File: config.mk
export PLATFORM = ihp-sg13g2
export DESIGN_NAME = cc_level_sequencer
export DESIGN_NICKNAME = d
export VERILOG_FILES = /design/src/rtl/cc_level_sequencer.sv
export SDC_FILE = /design/constraint.sdc
export NUM_CORES = 1
export LEC_CHECK = 0
export ABC_CLOCK_PERIOD_IN_PS = 1660
export BUFFER_PORTS_ARGS = -buffer_cell sg13g2_buf_2
export CAP_MARGIN = 10
export CELL_PAD_IN_SITES_DETAIL_PLACEMENT = 1
export CELL_PAD_IN_SITES_GLOBAL_PLACEMENT = 1
export CORE_MARGIN = 20
export CORE_UTILIZATION = 47
export CTS_CLUSTER_SIZE = 4
export DETAILED_ROUTE_END_ITERATION = 10
export GPL_ROUTABILITY_DRIVEN = 0
export GPL_TIMING_DRIVEN = 0
export HOLD_SLACK_MARGIN = 0.02
export PLACE_DENSITY = 0.85
export SETUP_SLACK_MARGIN = 0.15
export SYNTH_ARGS = -nofsm -noshare
export SYNTH_HDL_FRONTEND = slang
export SYNTH_SLANG_ARGS = --single-unit
export TNS_END_PERCENT = 20
File: constraint.sdc
create_clock -name CC_LEVEL_SEQUENCER_CLOCK_50 -period 1.66 [get_ports CC_LEVEL_SEQUENCER_CLOCK_50]
set_clock_uncertainty 0.15 [all_clocks]
set_input_delay 0.083 -clock CC_LEVEL_SEQUENCER_CLOCK_50 [delete_from_list [all_inputs] [get_ports CC_LEVEL_SEQUENCER_CLOCK_50]]
set_output_delay 0.083 -clock CC_LEVEL_SEQUENCER_CLOCK_50 [all_outputs]
set_load 0.05 [all_outputs]
File: src/rtl/cc_level_sequencer.sv
// Level row sequencer: emits LFSR-generated obstacle rows per tick,
// walking through levels of growing length with a valid/ready handoff.
module cc_level_sequencer #(
  parameter int          LANE_WIDTH   = 8,
  parameter int          ACTIVE_LANES = 5,
  parameter int          LEVELS       = 3,
  parameter int          BASE_ROWS    = 10,
  parameter int          ROW_STEP     = 5,
  parameter logic [15:0] SEED         = 16'hACE1,
  localparam int LW = (LEVELS > 1) ? $clog2(LEVELS) : 1,
  localparam int PW = $clog2(BASE_ROWS + (LEVELS - 1) * ROW_STEP + 1)
) (
  input  logic                  CC_LEVEL_SEQUENCER_CLOCK_50,
  input  logic                  CC_LEVEL_SEQUENCER_RESET_InLow,
  input  logic                  CC_LEVEL_SEQUENCER_Start_In,
  input  logic [LW-1:0]         CC_LEVEL_SEQUENCER_StartLevel_In,
  input  logic                  CC_LEVEL_SEQUENCER_Abort_In,
  input  logic                  CC_LEVEL_SEQUENCER_Tick_In,
  input  logic                  CC_LEVEL_SEQUENCER_Ready_In,
  output logic [LANE_WIDTH-1:0] CC_LEVEL_SEQUENCER_Row_OutBus,
  output logic                  CC_LEVEL_SEQUENCER_Valid_Out,
  output logic [PW-1:0]         CC_LEVEL_SEQUENCER_Progress_Out,
  output logic [LW-1:0]         CC_LEVEL_SEQUENCER_Level_Out,
  output logic                  CC_LEVEL_SEQUENCER_LevelDone_Out,
  output logic                  CC_LEVEL_SEQUENCER_GameDone_Out,
  output logic                  CC_LEVEL_SEQUENCER_Overflow_Out
);

  typedef enum logic [1:0] {
    IDLE,
    RUN,
    LEVEL_END,
    DONE
  } state_t;

  localparam logic [15:0] MASK = 16'hB400;
  localparam logic [LW-1:0] LAST_LVL = LW'(LEVELS - 1);
  localparam logic [LANE_WIDTH-1:0] ACT_MASK =
    LANE_WIDTH'((32'd1 << ACTIVE_LANES) - 32'd1);
  localparam logic [LANE_WIDTH-1:0] ONE = LANE_WIDTH'(1);

  logic clk;
  logic rst_n;
  logic start;
  logic abort;
  logic tick;
  logic ready;

  assign clk   = CC_LEVEL_SEQUENCER_CLOCK_50;
  assign rst_n = CC_LEVEL_SEQUENCER_RESET_InLow;
  assign start = CC_LEVEL_SEQUENCER_Start_In;
  assign abort = CC_LEVEL_SEQUENCER_Abort_In;
  assign tick  = CC_LEVEL_SEQUENCER_Tick_In;
  assign ready = CC_LEVEL_SEQUENCER_Ready_In;

  state_t                state_q;
  state_t                state_d;
  logic [15:0]           lfsr_q;
  logic [LANE_WIDTH-1:0] row_q;
  logic                  valid_q;
  logic [PW-1:0]         prog_q;
  logic [LW-1:0]         level_q;
  logic                  ovf_q;

  logic                  in_run;
  logic                  start_ok;
  logic                  accept;
  logic                  last_acc;
  logic                  take;
  logic                  drop;
  logic                  level_done;
  logic                  game_done;
  logic [LW-1:0]         start_lvl;
  logic [PW-1:0]         level_len;
  logic [15:0]           lfsr_nx;
  logic [7:0]            lane_a;
  logic [7:0]            lane_b;
  logic [7:0]            raw;
  logic [LANE_WIDTH-1:0] pat_raw;
  logic [LANE_WIDTH-1:0] pat;
  logic [PW-1:0]         lane_idx;

  // Zero seeds would lock the LFSR, so fall back to the base seed.
  function automatic logic [15:0] seed_for(input logic [LW-1:0] lv);
    logic [15:0] s;
    s = SEED ^ {4{4'(lv)}};
    return (s == 16'h0) ? SEED : s;
  endfunction

  assign start_lvl =
    (CC_LEVEL_SEQUENCER_StartLevel_In > LAST_LVL) ?
    LAST_LVL : CC_LEVEL_SEQUENCER_StartLevel_In;

  assign level_len = PW'(BASE_ROWS) + PW'(ROW_STEP) * PW'(level_q);

  assign in_run   = (state_q == RUN);
  assign start_ok = start && ((state_q == IDLE) || (state_q == DONE));
  assign accept   = valid_q && ready;
  assign last_acc = in_run && accept && (prog_q == level_len);
  assign take     = in_run && tick && (!valid_q || ready) && !last_acc;
  assign drop     = in_run && tick && valid_q && !ready;

  assign lfsr_nx = {1'b0, lfsr_q[15:1]} ^ (lfsr_q[0] ? MASK : 16'h0);
  assign lane_a  = lfsr_nx[7:0];
  assign lane_b  = lfsr_nx[15:8];

  always_comb begin
    raw = lane_a | lane_b;
    if (level_q == LW'(0)) begin
      raw = lane_a & lane_b;
    end else if (level_q == LW'(1)) begin
      raw = lane_a;
    end
  end

  // A fully blocked row always leaves the lane indexed by the row number open.
  always_comb begin
    pat_raw  = raw[LANE_WIDTH-1:0] & ACT_MASK;
    lane_idx = prog_q % PW'(ACTIVE_LANES);
    pat      = pat_raw;
    if (pat_raw == ACT_MASK) begin
      pat = pat_raw & ~(ONE << lane_idx);
    end
  end

  always_ff @(posedge clk or negedge rst_n) begin
    if (!rst_n) begin
      state_q <= IDLE;
    end else begin
      state_q <= state_d;
    end
  end

  always_comb begin
    state_d = state_q;
    if (abort) begin
      state_d = IDLE;
    end else begin
      unique case (state_q)
        IDLE:      if (start) state_d = RUN;
        RUN:       if (last_acc) state_d = LEVEL_END;
        LEVEL_END: state_d = (level_q == LAST_LVL) ? DONE : RUN;
        DONE:      if (start) state_d = RUN;
        default:   state_d = IDLE;
      endcase
    end
  end

  always_comb begin
    level_done = 1'b0;
    game_done  = 1'b0;
    unique case (state_q)
      LEVEL_END: level_done = 1'b1;
      DONE:      game_done  = 1'b1;
      default: begin
        level_done = 1'b0;
        game_done  = 1'b0;
      end
    endcase
  end

  always_ff @(posedge clk or negedge rst_n) begin
    if (!rst_n) begin
      lfsr_q  <= SEED;
      row_q   <= '0;
      valid_q <= 1'b0;
      prog_q  <= '0;
      level_q <= '0;
      ovf_q   <= 1'b0;
    end else if (abort) begin
      valid_q <= 1'b0;
      prog_q  <= '0;
    end else if (start_ok) begin
      level_q <= start_lvl;
      lfsr_q  <= seed_for(start_lvl);
      prog_q  <= '0;
      valid_q <= 1'b0;
      ovf_q   <= 1'b0;
    end else if (in_run) begin
      if (take) begin
        lfsr_q  <= lfsr_nx;
        prog_q  <= prog_q + PW'(1);
        row_q   <= pat;
        valid_q <= 1'b1;
      end else if (accept) begin
        valid_q <= 1'b0;
      end
      if (drop) begin
        ovf_q <= 1'b1;
      end
    end else if (state_q == LEVEL_END) begin
      valid_q <= 1'b0;
      if (level_q != LAST_LVL) begin
        level_q <= level_q + LW'(1);
        prog_q  <= '0;
        lfsr_q  <= seed_for(level_q + LW'(1));
      end
    end
  end

  assign CC_LEVEL_SEQUENCER_Row_OutBus     = row_q;
  assign CC_LEVEL_SEQUENCER_Valid_Out      = valid_q;
  assign CC_LEVEL_SEQUENCER_Progress_Out   = prog_q;
  assign CC_LEVEL_SEQUENCER_Level_Out      = level_q;
  assign CC_LEVEL_SEQUENCER_LevelDone_Out  = level_done;
  assign CC_LEVEL_SEQUENCER_GameDone_Out   = game_done;
  assign CC_LEVEL_SEQUENCER_Overflow_Out   = ovf_q;

endmodule

File: ihp-sg13g2_excerpts/config.mk
# From ihp-sg13g2/config.mk (excerpt)
# A value set with ?= is a default, which the design's own settings replace.
export DONT_USE_CELLS += \
sg13g2_lgcp_1 \
sg13g2_sighold \
sg13g2_slgcp_1 \
sg13g2_dfrbp_2
export CORE_MARGIN ?= 17.5
export PLACE_DENSITY ?= 0.65
export MIN_ROUTING_LAYER    ?= Metal2
export MAX_ROUTING_LAYER    ?= Metal5
File: ihp-sg13g2_excerpts/tech.lef
# From ihp-sg13g2/lef/sg13g2_tech.lef (excerpt)
LAYER Metal2
  TYPE ROUTING ;
  DIRECTION VERTICAL ;
  PITCH 0.48 ;
  WIDTH 0.20 ;
END Metal2
LAYER Metal3
  TYPE ROUTING ;
  DIRECTION HORIZONTAL ;
  PITCH 0.42 ;
  WIDTH 0.20 ;
END Metal3
LAYER Metal4
  TYPE ROUTING ;
  DIRECTION VERTICAL ;
  PITCH 0.48 ;
  WIDTH 0.20 ;
END Metal4
LAYER Metal5
  TYPE ROUTING ;
  DIRECTION HORIZONTAL ;
  PITCH 0.42 ;
  WIDTH 0.20 ;
END Metal5
# From ihp-sg13g2/lef/sg13g2_stdcell.lef (excerpt)
SITE CoreSite
  CLASS CORE ;
  SIZE 0.48 BY 3.78 ;
END CoreSite
File: ihp-sg13g2_excerpts/setRC.tcl
# From ihp-sg13g2/setRC.tcl (excerpt)
# Resistance in kohm and capacitance in pF, per um of wire. Final timing uses extracted values instead.
set_layer_rc -layer Metal2 -resistance 2.53519E-03 -capacitance 1.69121E-04
set_layer_rc -layer Metal3 -resistance 1.54329E-03 -capacitance 1.82832E-04
set_layer_rc -layer Metal4 -resistance 6.31424E-04 -capacitance 1.66454E-04
set_layer_rc -layer Metal5 -resistance 6.84051E-04 -capacitance 8.57431E-05
set_wire_rc -signal -resistance 2.07259E-03 -capacitance 1.73072E-04
set_wire_rc -clock -resistance 2.48603E-03 -capacitance 1.44812E-04
File: ihp-sg13g2_excerpts/cells.lib
/* Excerpt of the cell library that the flow read, with its values unchanged. It holds, for a
   selection of cell families, the type with the most total area after synthesis of run 1. It also
   covers part of the worst setup path after layout of run 1. Some of that path's arcs have their
   delay table, with only the index points near the path's slews and loads. Of an arc's conditions,
   only those that set its delay on the path are kept. Further tables are examples, with their first
   few index points only. Other cells, attributes and tables are omitted. */
/* ihp-sg13g2/lib/sg13g2_stdcell_typ_1p20V_25C.lib */
library (sg13g2_stdcell_typ_1p20V_25C) {
  delay_model : table_lookup;
  capacitive_load_unit (1,pf);
  leakage_power_unit : "1pW";
  time_unit : "1ns";
  voltage_unit : "1V";
  nom_temperature : 25;
  nom_voltage : 1.2;
  operating_conditions (sg13g2_stdcell_typ_1p20V_25C) {
    process : 1;
    temperature : 25;
    voltage : 1.2;
  }
  power_lut_template (POWER_7x7ds1) {
    variable_1 : input_transition_time;
    variable_2 : total_output_net_capacitance;
  }
  lu_table_template (TIMING_DELAY_7x7ds1) {
    variable_1 : input_net_transition;
    variable_2 : total_output_net_capacitance;
  }
  power_lut_template (passive_POWER_7x1ds1) {
    variable_1 : input_transition_time;
  }
  cell (sg13g2_a22oi_1) {
    area : 10.8486;
    pin (Y) {
      direction : "output";
      function : "!((A1*A2)+(B1*B2))";
      timing () {
        related_pin : "A2";
        timing_sense : negative_unate;
        timing_type : combinational;
        when : "(A1 * B1)";
        cell_fall (TIMING_DELAY_7x7ds1) {
          index_1 ("0.0186, 0.0966, 0.174");
          index_2 ("0.001, 0.0234");
          values ( \
            "0.0483823, 0.143352", \
            "0.0785711, 0.180684", \
            "0.0991092, 0.213344" \
          );
        }
      }
    }
    pin (A1) {
      direction : "input";
      capacitance : 0.00310361;
    }
    pin (A2) {
      direction : "input";
      capacitance : 0.00309569;
    }
    pin (B1) {
      direction : "input";
      capacitance : 0.00303787;
    }
    pin (B2) {
      direction : "input";
      capacitance : 0.00301539;
    }
  }
  cell (sg13g2_buf_1) {
    area : 7.2576;
    pin (X) {
      direction : "output";
      function : "A";
      timing () {
        related_pin : "A";
        timing_sense : positive_unate;
        timing_type : combinational;
        cell_fall (TIMING_DELAY_7x7ds1) {
          index_1 ("0.0186, 0.0966");
          index_2 ("0.001, 0.0234, 0.039");
          values ( \
            "0.0526983, 0.107891, 0.142774", \
            "0.0854813, 0.142136, 0.177085" \
          );
        }
      }
    }
    pin (A) {
      direction : "input";
      capacitance : 0.00226339;
    }
  }
  cell (sg13g2_dfrbpq_1) {
    area : 48.9888;
    cell_leakage_power : 510.516;
    pin (Q) {
      direction : "output";
      function : "IQ";
      timing () {
        related_pin : "CLK";
        timing_sense : non_unate;
        timing_type : rising_edge;
        cell_rise (TIMING_DELAY_7x7ds1) {
          index_1 ("0.0186, 0.0966, 0.174");
          index_2 ("0.001, 0.0234, 0.039");
          values ( \
            "0.156312, 0.221556, 0.264872", \
            "0.193883, 0.259702, 0.303134", \
            "0.219552, 0.28525, 0.328671" \
          );
        }
      }
    }
    pin (CLK) {
      direction : "input";
      capacitance : 0.00276968;
      internal_power () {
        rise_power (passive_POWER_7x1ds1) {
          index_1 ("0.0186, 0.0966, 0.174");
          values ( \
            "0.0110468, 0.0106605, 0.0106869" \
          );
        }
      }
    }
    pin (D) {
      direction : "input";
      capacitance : 0.00141962;
    }
    pin (RESET_B) {
      direction : "input";
      capacitance : 0.00508666;
    }
    ff (IQ,IQN) {
      clear : "RESET_B'";
      clocked_on : "CLK";
      next_state : "D";
    }
  }
  cell (sg13g2_inv_2) {
    area : 7.2576;
    pin (Y) {
      direction : "output";
      function : "!(A)";
      timing () {
        related_pin : "A";
        timing_sense : negative_unate;
        timing_type : combinational;
        cell_fall (TIMING_DELAY_7x7ds1) {
          index_1 ("0.0966, 0.174, 0.3294");
          index_2 ("0.001, 0.0468, 0.078");
          values ( \
            "0.0342181, 0.117249, 0.15504", \
            "0.0429622, 0.15119, 0.195612", \
            "0.0539328, 0.201876, 0.259013" \
          );
        }
      }
    }
    pin (A) {
      direction : "input";
      capacitance : 0.00567488;
    }
  }
  cell (sg13g2_mux2_1) {
    area : 18.144;
    cell_leakage_power : 246.339;
    pin (X) {
      direction : "output";
      function : "(!S*A0)+(S*A1)";
      internal_power () {
        related_pin : "S";
        rise_power (POWER_7x7ds1) {
          index_1 ("0.0186, 0.0966, 0.174");
          index_2 ("0.001, 0.0234");
          values ( \
            "0.00907677, 0.00945737", \
            "0.00898543, 0.00934673", \
            "0.00895423, 0.00924473" \
          );
        }
      }
    }
    pin (A0) {
      direction : "input";
      capacitance : 0.00278055;
    }
    pin (A1) {
      direction : "input";
      capacitance : 0.00288461;
    }
    pin (S) {
      direction : "input";
      capacitance : 0.00505031;
    }
  }
  cell (sg13g2_nor3_2) {
    area : 16.3296;
    pin (Y) {
      direction : "output";
      function : "!(A+B+C)";
      timing () {
        related_pin : "B";
        timing_sense : negative_unate;
        timing_type : combinational;
        cell_rise (TIMING_DELAY_7x7ds1) {
          index_1 ("0.0186, 0.0966");
          index_2 ("0.001, 0.0468");
          values ( \
            "0.0646975, 0.269395", \
            "0.0892436, 0.298488" \
          );
        }
      }
    }
    pin (A) {
      direction : "input";
      capacitance : 0.00575969;
    }
    pin (B) {
      direction : "input";
      capacitance : 0.0057518;
    }
    pin (C) {
      direction : "input";
      capacitance : 0.00557185;
    }
  }
  cell (sg13g2_o21ai_1) {
    area : 9.072;
    cell_leakage_power : 126.64;
    pin (Y) {
      direction : "output";
      function : "!((A1+A2)*B1)";
      timing () {
        related_pin : "A1";
        timing_sense : negative_unate;
        timing_type : combinational;
        cell_rise (TIMING_DELAY_7x7ds1) {
          index_1 ("0.0186, 0.0966, 0.174");
          index_2 ("0.001, 0.0234");
          values ( \
            "0.0668415, 0.223627", \
            "0.0953483, 0.256032", \
            "0.113884, 0.283765" \
          );
        }
      }
    }
    pin (A1) {
      direction : "input";
      capacitance : 0.00337155;
    }
    pin (A2) {
      direction : "input";
      capacitance : 0.0033406;
    }
    pin (B1) {
      direction : "input";
      capacitance : 0.00320963;
    }
  }
}
The excerpt's cells in the synthesized netlist of run 1
{ "synth_cell_usage": {"columns": ["cell", "count", "total_area_um2"], "rows": [
  ["dfrbpq_1", 32, 1567.6],
  ["mux2_1", 24, 435.5],
  ["o21ai_1", 34, 308.4],
  ["a22oi_1", 10, 108.5],
  ["buf_1", 9, 65.3],
  ["nor3_2", 1, 16.3],
  ["inv_2", 1, 7.3],
  ["types not in the excerpt (26)", 155, 1471.5],
  ["all cells", 266, 3980.4]
]} }

Cell delays on the worst setup path of the routed design of run 1
Loads are pin plus wire capacitance. Wire resistance can move a delay away from a plain table lookup.
{ "layout_launch": {"kind": "reg-to-reg", "launch_clock_arrival_ns": 0.2398} }
{ "layout_path_arcs": {"columns": ["cell", "arc", "edge_in_out", "wire_delay_in_ns", "input_slew_ns", "fanout", "load_cap_pF", "cell_delay_ns"], "rows": [
  ["dfrbpq_1", "CLK to Q", "rise to rise", 0.0000, 0.0544, 2, 0.0203, 0.2299],
  ["buf_2", "A to X", "rise to rise", 0.0004, 0.0899, 8, 0.0479, 0.1620],
  ["inv_2", "A to Y", "rise to fall", 0.0015, 0.1043, 5, 0.0378, 0.1036],
  ["nor3_2", "B to Y", "fall to rise", 0.0003, 0.0842, 2, 0.0117, 0.1339],
  ["a21oi_2", "A2 to Y", "rise to fall", 0.0001, 0.1149, 2, 0.0080, 0.0897],
  ["buf_1", "A to X", "fall to fall", 0.0001, 0.0659, 1, 0.0043, 0.0808],
  ["buf_2", "A to X", "fall to fall", 0.0000, 0.0246, 1, 0.0095, 0.0752],
  ["o21ai_1", "A1 to Y", "fall to rise", 0.0002, 0.0273, 1, 0.0116, 0.1446],
  ["buf_4", "A to X", "rise to rise", 0.0003, 0.1449, 4, 0.0253, 0.1513],
  ["a22oi_1", "A2 to Y", "rise to fall", 0.0005, 0.0457, 1, 0.0107, 0.1008],
  ["o21ai_1", "A2 to Y", "fall to rise", 0.0002, 0.0980, 1, 0.0137, 0.1817]
]} }
{ "layout_path_end": {"t_arrival_ns": 1.6970, "required_time_ns": 1.5937, "slack_ns": -0.1033} }

==> impl_results.md, run 1 <==
- Outcome: finished, violations left
- Failing checks: setup timing
- # nets final: ~370
- Slew HR: 89.2%
- Rows: 23
- Vias per inst: between 6 and 7
- Die footprint: roughly 17000 um2
- Die Wd: approximately 130 um
- Hpwl dp: a little under 7 mm
- DR WL Metal3: between 4 and 5 mm
- Most frequent cells in the layout: buf_1 (53), o21ai_1 (34), buf_2 (30), dfrbpq_1 (29), mux2_1 (24)
- Initial Util: approximately half
- Area delta synth->final: 30.2%
- Final wirelength: ~12 mm
- Placed cell area: 4340 um2
- Pwr dens: roughly 600 nW/um2
- Metal2 wire length: 6.65 mm
- CTS root buffer: buf_4
- CP Buf/Inv Count: 5
- Levels on crit path: 10
- Initial antenna violation count: 0
- Drt wl/cell: approximately 34 um
- Mean post-synth cell area: approximately 15 um2
- # port buffers: 21
- Seq. cell area: between 1500 and 2000 um2
- Filler cells: 530
- Reg2reg end: CC_LEVEL_SEQUENCER_Progress_Out[4]
- Cell area after layout: slightly above 5000 um2
- Max VDD drop: approximately 4.0 mV
- Gr usage total: between 8 and 9%
- Yosys cell types: 33
- Critical path class: flop to flop
- Synthesis-stage register bit count: 32
- Yosys top cell area share: between 30 and 40%
- Top FF cell, synth: dfrbpq_1
- Ant. Diodes: 0
- FF-to-FF path depth: 10
- First-pass GRT wire length: approximately 15 mm
- Final WS setup: -0.103 ns
- Place WS: -0.269 ns
- Clock buffer depth: 2
- DR vias: around 2500
- Period minus WS final: 1.76 ns
- WL Metal4: slightly above 1 mm
- Final Hold Fails: 0
- Termination of the worst setup path: CC_LEVEL_SEQUENCER_Progress_Out[4]
- Setup crit end kind: flop
- Worst hold slack: approximately 0.045 ns
- Final setup fails: 2
- Footprint of the multi-input gates: 2180 um2
- Tcrit/Tclk final: 106%
- Max-fanout violation count: 0
- Max-cap violations: 0
- Largest net degree at the start of global routing: 9
- DRT iter0 DRCs: 214
- Critical path launch point type: flop
- CORE AREA: around 8000 um2
- CTS clk-pin slew, worst paths: approximately 0.05 ns
- Hold/Removal Path Class: input pin to flop
- Worst Path Max Fanout: 8
- Post-route DRC violation count: 0
- Layout cell share with drive strength beyond 1: between 20 and 25%
- Well tap count: 0
- Register area share after synthesis: between 30% and 40%
- Critical Path Max Stage Delay: ~0.23 ns
- R2R Setup Slk: -0.10 ns
- Required time of the critical path: approximately 1.6 ns
- Skew-Pair Late Insertion Delay: about 0.24 ns
- RSZ-0062 raised after global routing: yes
- Post-Synthesis Cell Area: roughly 4000 um2
- Max Slew Vio Count: 0
- CTS buffer count: 9
- Arr. time, crit path: around 1.7 ns
- Crit path launch: CC_LEVEL_SEQUENCER_Progress_Out[4]
- CP Cell Sequence: buf_2 > inv_2 > nor3_2 > a21oi_2 > buf_1 > buf_2 > o21ai_1 > buf_4 > a22oi_1 > o21ai_1
- Leak pwr: between 150 and 200 nW
- CP max stage cell: dfrbpq_1
- CTS tree: built
- Vias in the first global route: 2231
- Pin slew with the least headroom to its limit: 0.271 ns
- Grt ovf: 0
- Die Y: roughly 130 um
- Family with the most delay on the worst path: buffers and inverters
- Post-route antenna net violation count: 0
- Ys Warns: 1
- H-tree levels: 3
- Synth area leader: dfrbpq_1
- First-pass DRT Iterations: 4
- Area contributors post-synth: dfrbpq_1 (39%), mux2_1 (11%), o21ai_1 (7.7%)
- Cells after Synth: roughly 270
- Most common cell after layout, fill and taps aside: buf_1
- Max Clk Rate: between 500 and 600 MHz
- Ports: 27
- FF-to-FF Start: CC_LEVEL_SEQUENCER_Progress_Out[4]
- Sinks on Clock Net: 32
==> cells in the mapped netlist (7+ instances only) <==
library cell / count
buf_1: 9
o21ai_1: 34
nand2_1: 17
nor2b_1: 7
inv_1: 16
nand2b_1: 18
a22oi_1: 10
nor2_1: 21
mux2_1: 24
a21oi_1: 17
dfrbpq_1: 32
and2_1: 9
==> kinds of logic after synthesis <==
group | after synthesis | synth area share (%)
simple gates | 98 | 22.5
compound gates | 67 | 16.3
buf+inv | 36 | 7.79
flops | 32 | 39.4
mux | 24 | 10.9
xor+xnor | 8 | 2.92
other cells | 1 | 0.182
==> power by group <==
group | switching, mW | internal, mW
Sequential | 0.138 | 1.36
Combinational | 0.630 | 0.519
Clock | 0.229 | 0.246
Total | 0.997 | 2.12
==> flip-flops by register name, indices dropped and copies added, names as in the netlist <==
name and flops:
CC_LEVEL_SEQUENCER_Valid_Out 1, CC_LEVEL_SEQUENCER_Level_Out 2, state_q 2, CC_LEVEL_SEQUENCER_Row_OutBus 5
CC_LEVEL_SEQUENCER_Progress_Out 5, CC_LEVEL_SEQUENCER_Overflow_Out 1, lfsr_q 16
==> repair_timing <==
| action | in CTS | in global routing |
|---|---|---|
| pin swaps | 11 | 16 |
| hold endpoints to repair | 4 | 0 |
| setup buffers | 22 | 12 |
| endpoints found under the setup margin | 27 | 27 |
| gates resized for setup | 28 | 29 |
| hold buffers | 3 | 0 |
==> worst min-delay path by stage <==
stage                                                   start                               end  slack, ns  depth (start not counted)
after floorplan                CC_LEVEL_SEQUENCER_RESET_InLow   CC_LEVEL_SEQUENCER_Level_Out[1]       0.03                          0
after global placement       CC_LEVEL_SEQUENCER_Row_OutBus[1]  CC_LEVEL_SEQUENCER_Row_OutBus[1]       0.13                          2
after detailed placement          CC_LEVEL_SEQUENCER_Abort_In                        state_q[1]       0.11                          2
after CTS                 CC_LEVEL_SEQUENCER_StartLevel_In[1]   CC_LEVEL_SEQUENCER_Level_Out[1]       0.02                          5
after global routing      CC_LEVEL_SEQUENCER_StartLevel_In[1]                         lfsr_q[1]       0.04                          4
final                             CC_LEVEL_SEQUENCER_Abort_In                        state_q[0]       0.04                          3
==> area by class of cell <==
class	instances	share of cell area (%)
Timing Repair Buffer	78	16.6
Multi-Input combinational cell	197	42.1
Clock buffer	16	3.50
Sequential cell	32	30.3
Tie cell	3	0.420
Buffer	19	5.18
Inverter	17	1.86
==> worst min-delay path: stages <==
cell and delay, ns:
buf_1 0.06, buf_1 0.18, a21oi_1 0.06
==> per-stage QoR <==
stage / utilization (%) / std cells / total power, mW / setup TNS [ns]
after floorplan: - / 268 / 2.11 / 0
after global placement: 52.6 / 289 / 2.31 / 0
after detailed placement: 54.4 / 309 / 2.38 / -3.07
after CTS: 61.5 / 350 / 2.91 / 0
after global routing: 65.0 / 362 / 3.23 / -0.904
final: 65.0 / 362 / 3.12 / -0.129
==> per-layer routing <==
layer / track usage [%] / vias to the layer above / part of all wire [%]
Metal4: 0.162 / 0 / 8.3
Metal2: 23.3 / 1233 / 54
Metal3: 10.3 / 152 / 38
Metal5: 0 / - / 0
Metal1: - / 1118 / -
No activity file was read; power rests on OpenSTA's default activity.
==> run 2, diff against run 1 <==
--- a/config.mk
+++ b/config.mk
@@ -11,13 +11,13 @@
 export CELL_PAD_IN_SITES_DETAIL_PLACEMENT = 1
 export CELL_PAD_IN_SITES_GLOBAL_PLACEMENT = 1
 export CORE_MARGIN = 20
-export CORE_UTILIZATION = 47
+export CORE_UTILIZATION = 45
 export CTS_CLUSTER_SIZE = 4
 export DETAILED_ROUTE_END_ITERATION = 10
 export GPL_ROUTABILITY_DRIVEN = 0
 export GPL_TIMING_DRIVEN = 0
 export HOLD_SLACK_MARGIN = 0.02
-export PLACE_DENSITY = 0.85
+export PLACE_DENSITY = 0.82
 export SETUP_SLACK_MARGIN = 0.15
 export SYNTH_ARGS = -nofsm -noshare
 export SYNTH_HDL_FRONTEND = slang
==> impl_results.md, run 2 (synthesis gave the netlist of run 1 again) <==
- Max-cap violations: 0
- DR vias: 2246
- Largest register FFs: 16
- Required time of the critical path: roughly 1.6 ns
- Outcome: completed
- Pint: 2.10 mW
- Tcrit/Tclk final: between 90% and 100%
- Place WS: -0.240 ns
- Area delta synth->final: 27.3%
- Arr. time, crit path: 1.54 ns
- Clock buffer depth: 2
- Final wirelength: between 10 and 15 mm
- Max VDD drop: around 4.0 mV
- Well tap count: 0
- Most frequent cells in the layout: buf_1 (51), o21ai_1 (34), dfrbpq_1 (30), buf_2 (28), mux2_1 (24)
- Leak pwr: around 210 nW
- CTS clk-pin slew, worst paths: approximately 0.040 ns
- Biggest register: lfsr_q
- Filler cells: 580
- CORE AREA: around 8500 um2
- Combinational Power Share: between 30 and 40%
- Post-route antenna net violation count: 0
- DRT iter0 DRCs: 203
- Sinks on Clock Net: 32
- Final WS setup: around 0.069 ns
- Post-layout util: around 60%
- First-pass GRT wire length: between 10 and 15 mm
- Critical path class: flop to flop
- Pwr dens: between 500 and 600 nW/um2
- # nets final: approximately 360
- RSZ-0062 raised after global routing: yes
- Worst Path Max Fanout: 8
- Initial antenna violation count: 0
- Largest net degree at the start of global routing: 9
- Worst hold slack: 0.0310 ns
- Metal2 wire length: 5.67 mm
- Die Y: approximately 130 um
- Placed cell area: 4340 um2
- Critical path launch point type: flop
- Post-route DRC violation count: 0
- Skew-Pair Late Insertion Delay: around 0.23 ns
- Hold/Removal Path Class: input pin to flop
- Period minus WS final: 1.59 ns
- First-pass DRT Iterations: 4
- Hpwl dp: roughly 6.6 mm
- CTS tree: built
- Grt ovf: 0
- Sw Ratio: between 30% and 40%
- Max Clk Rate: 629 MHz
- Most common cell after layout, fill and taps aside: buf_1
- Switching power: 911 uW
- Vias in the first global route: ~2200
- CTS buffer count: 9
- Initial Util: around 47%
- Pin slew with the least headroom to its limit: between 0.2 and 0.3 ns
- Gr usage total: approximately 7.4%
- Layout cell share with drive strength beyond 1: between 20 and 25%
- Ant. Diodes: 0
- DR WL Metal3: 3.96 mm
- Die footprint: around 18000 um2
- Drt wl/cell: roughly 28 um
- Final Hold Fails: 0
- Clock power frac: 15.1%
- Final setup fails: 0
- Die Wd: roughly 130 um
- Cell area after layout: 5070 um2
- Ports: 27
- Vias per inst: about 6.3
- Max Slew Vio Count: 0
- Sequential power share: about half
- # port buffers: 21
- Slew HR: between 80% and 90%
- WL Metal4: roughly 430 um
- Rows: 24
- H-tree levels: 3
- CTS root buffer: buf_4
- Max-fanout violation count: 0
- Setup crit end kind: flop
run 2: cell types whose count changed in the layout (fill, tap and decap cells not counted), sizes merged:
| cell | before | now |
|---|---|---|
| buf | 110 | 105 |
| dlygate4sd3 | 3 | 4 |
run 2: worst paths after layout:
kind	from	endpoint	slack [ns]	depth (start not counted)
worst max register to register	CC_LEVEL_SEQUENCER_Level_Out[0]	lfsr_q[13]	0.07	11
worst max-delay path	CC_LEVEL_SEQUENCER_Level_Out[0]	lfsr_q[13]	0.07	11
worst min-delay path	CC_LEVEL_SEQUENCER_StartLevel_In[0]	lfsr_q[0]	0.03	4
max in group asynchronous	CC_LEVEL_SEQUENCER_RESET_InLow	lfsr_q[9]	0.91	3
min in group asynchronous	CC_LEVEL_SEQUENCER_RESET_InLow	lfsr_q[2]	0.09	2
worst min register to register	CC_LEVEL_SEQUENCER_Row_OutBus[3]	CC_LEVEL_SEQUENCER_Row_OutBus[3]	0.14	2
run 2: power by group through the flow:
stage | Clock, mW | Combinational, mW | Sequential (mW)
after floorplan | 0 | 0.527 | 1.59
after global placement | 0 | 0.834 | 1.48
after detailed placement | 0 | 0.874 | 1.49
after CTS | 0.459 | 0.944 | 1.48
after global routing | 0.490 | 1.16 | 1.49
final | 0.456 | 1.08 | 1.47
run 2: layer usage:
layer	share of wire, %	up-vias	global-route usage (%)
Metal5	0	-	0
Metal4	4.3	0	0.373
Metal3	39	78	10.5
Metal2	56	1062	19.8
Metal1	-	1106	-
run 2: area by class of cell:
class	count	area (um2)	share of cell area [%]
flip-flops and latches	32	1570	31.0
repair buffers	74	798	15.7
plain buffers	19	240	4.72
tie cells	3	21.8	0.429
inverters	17	96.2	1.90
multi-input cells	197	2160	42.6
clock buffers	16	181	3.58
run 2: what timing repair did:
action / 4_1_cts / 5_1_grt
pin swaps: 11 / 15
resized for setup: 26 / 17
setup buffers: 9 / 20
hold buffers: 4 / 0
endpoints found under the hold margin: 4 / 0
setup endpoints to repair: 27 / 28
run 2: stage by stage:
| stage | power, mW | instances | TNS, ns |
|---|---|---|---|
| final | 3.01 | 358 | 0 |
| after global routing | 3.14 | 358 | 0 |
| after CTS | 2.88 | 338 | 0 |
| after detailed placement | 2.36 | 309 | -2.72 |
| after global placement | 2.32 | 289 | 0 |
| after floorplan | 2.11 | 268 | 0 |
run 2: worst max-delay path: stages (launching register included):
cell	delay (ns)
dfrbpq_2	0.20
buf_8	0.08
buf_16	0.07
xor2_1	0.12
nor4_2	0.20
a21oi_2	0.09
nor2_2	0.09
o21ai_1	0.07
buf_4	0.09
buf_8	0.08
buf_16	0.08
mux2_1	0.15
==> run 3, diff against run 2 <==
--- a/config.mk
+++ b/config.mk
@@ -18,6 +18,7 @@
 export GPL_TIMING_DRIVEN = 0
 export HOLD_SLACK_MARGIN = 0.02
 export PLACE_DENSITY = 0.82
+export RECOVER_POWER = 50
 export SETUP_SLACK_MARGIN = 0.15
 export SYNTH_ARGS = -nofsm -noshare
 export SYNTH_HDL_FRONTEND = slang
--- a/constraint.sdc
+++ b/constraint.sdc
@@ -2,4 +2,4 @@
 set_clock_uncertainty 0.15 [all_clocks]
 set_input_delay 0.083 -clock CC_LEVEL_SEQUENCER_CLOCK_50 [delete_from_list [all_inputs] [get_ports CC_LEVEL_SEQUENCER_CLOCK_50]]
 set_output_delay 0.083 -clock CC_LEVEL_SEQUENCER_CLOCK_50 [all_outputs]
-set_load 0.05 [all_outputs]
+set_load 0.005 [all_outputs]
==> impl_results.md, run 3 (synthesis gave the netlist of run 1 again) <==
- Max-cap violations: 0
- # port buffers: 21
- Vias per inst: ~6.4
- DR WL Metal3: 3.95 mm
- Leak pwr: between 200 and 250 nW
- WL Metal4: about 500 um
- Max VDD drop: about 3.0 mV
- Hold/Removal Path Class: input pin to flop
- Initial antenna violation count: 0
- CP most frequent cell: o21ai_1
- DR vias: 2261
- H-tree levels: 3
- Gr usage total: approximately 7.5%
- Placed cell area: 4330 um2
- CP Buf/Inv Count: 4
- Die Wd: 134 um
- Die Y: between 100 and 150 um
- Worst Path Max Fanout: 6
- Rows: 24
- CORE AREA: around 8500 um2
- Initial Util: between 40% and 50%
- Final Hold Fails: 0
- Final setup fails: 0
- Ant. Diodes: 0
- Ports: 27
- First-pass GRT wire length: about 15 mm
- Max Slew Vio Count: 0
- Layout cell share with drive strength beyond 1: between 10% and 20%
- CTS buffer count: 9
- Biggest register: lfsr_q
- Clock buffer depth: 2
- Sinks on Clock Net: 32
- Final wirelength: around 10 mm
- TNS Setup: 0 ns
- CP Cell Sequence: buf_8 > buf_16 > nand2b_1 > o21ai_1 > a21oi_2 > buf_1 > o21ai_1 > buf_4 > mux2_1 > and2_1
- CTS tree: built
- Largest register FFs: 16
- Family with the most delay on the worst path: compound AO/OA/AOI/OAI gates
- RSZ-0062 raised after global routing: yes
- First-pass DRT Iterations: 4
- CTS clk-pin slew, worst paths: about 0.04 ns
- Die footprint: around 18000 um2
- Setup crit end kind: flop
- Outcome: completed
- Post-route DRC violation count: 0
- Slew HR: about nine tenths
- Period minus WS final: about 1.6 ns
- # nets final: 364
- Drt wl/cell: about 29 um
- Pwr dens: around 550 nW/um2
- Area delta synth->final: 27.4%
- CTS root buffer: buf_4
- Hpwl dp: 6.68 mm
- Required time of the critical path: between 1.5 and 2 ns
- Post-route antenna net violation count: 0
- Cell area after layout: 5070 um2
- Skew-Pair Late Insertion Delay: 0.22 ns
- Max Used Layer: Metal4
- Well tap count: 0
- DRT iter0 DRCs: about 270
- Pin slew with the least headroom to its limit: around 0.28 ns
- Arr. time, crit path: between 1.5 and 2 ns
- Critical path launch point type: flop
- Grt ovf: 0
- Metal2 wire length: 5.96 mm
- Critical Path Max Stage Delay: 0.20 ns
- Worst hold slack: ~0.048 ns
- Critical path class: flop to flop
- Largest net degree at the start of global routing: 9
- Most frequent cells in the layout: buf_1 (52), o21ai_1 (34), dfrbpq_1 (30), mux2_1 (24), buf_2 (20)
- Vias in the first global route: about 2200
- Most common cell after layout, fill and taps aside: buf_1
- Tcrit/Tclk final: 95.7%
- Max Clk Rate: between 600 and 700 MHz
- CP max stage cell: dfrbpq_2
- Max-fanout violation count: 0
run 3: changes by cell type in the layout (fill, tap and decap cells not counted), sizes merged:
| cell | before | now |
|---|---|---|
| dlygate4sd3 | 4 | 6 |
| buf | 105 | 99 |
run 3: metal layers:
metal,GRT usage (%),up-vias
Metal1,-,1113
Metal2,20.7,1057
Metal3,10.5,91
Metal4,0.160,0
Metal5,0,-
run 3: area by class of cell:
cell class | count | area [um2]
flip-flops and latches | 32 | 1570
fillers | 590 | 3420
multi-input cells | 197 | 2160
plain buffers | 19 | 240
tie cells | 3 | 21.8
inverters | 17 | 96.2
repair buffers | 77 | 853
clock buffers | 9 | 131
run 3: final timing paths:
check	cells past startpoint	slack, ns	start	end
max	10	0.07	CC_LEVEL_SEQUENCER_Level_Out[0]	CC_LEVEL_SEQUENCER_Progress_Out[0]
min	4	0.05	CC_LEVEL_SEQUENCER_StartLevel_In[0]	lfsr_q[0]
max reg2reg	10	0.07	CC_LEVEL_SEQUENCER_Level_Out[0]	CC_LEVEL_SEQUENCER_Progress_Out[0]
min reg2reg	2	0.13	CC_LEVEL_SEQUENCER_Row_OutBus[1]	CC_LEVEL_SEQUENCER_Row_OutBus[1]
max in group asynchronous	3	0.85	CC_LEVEL_SEQUENCER_RESET_InLow	lfsr_q[11]
min in group asynchronous	2	0.13	CC_LEVEL_SEQUENCER_RESET_InLow	lfsr_q[2]
run 3: repair_timing:
item | CTS | global route
resized for setup | 28 | 23
endpoints found under the hold margin | 3 | 0
pin swaps | 10 | 12
hold buffers | 6 | 0
setup endpoints to repair | 27 | 28
setup buffers | 18 | 12
run 3: worst register-to-register path: cells and delay by family (launching register included):
| family | cells | stage delay (ns) |
|---|---|---|
| simple gates | 2 | 0.15 |
| flops | 1 | 0.20 |
| buf+inv | 4 | 0.39 |
| compound gates | 3 | 0.42 |
| mux | 1 | 0.16 |
run 3: metrics by stage:
| step | total power [mW] | utilization, % | cells | setup slack (ns) |
|---|---|---|---|---|
| after floorplan | 1.97 | - | 268 | 0.301 |
| after global placement | 2.17 | 49.3 | 289 | 0.164 |
| after detailed placement | 2.22 | 51.0 | 309 | -0.318 |
| after CTS | 2.71 | 57.2 | 342 | 0.125 |
| after global routing | 2.91 | 59.7 | 354 | -0.00682 |
| final | 2.79 | 59.7 | 354 | 0.0709 |
run 3: report_power, final:
group / internal, mW / switching [mW] / total, mW
Clock: 0.198 / 0.183 / 0.381
Sequential: 1.36 / 0.119 / 1.48
Combinational: 0.492 / 0.442 / 0.933
Total: 2.05 / 0.744 / 2.79
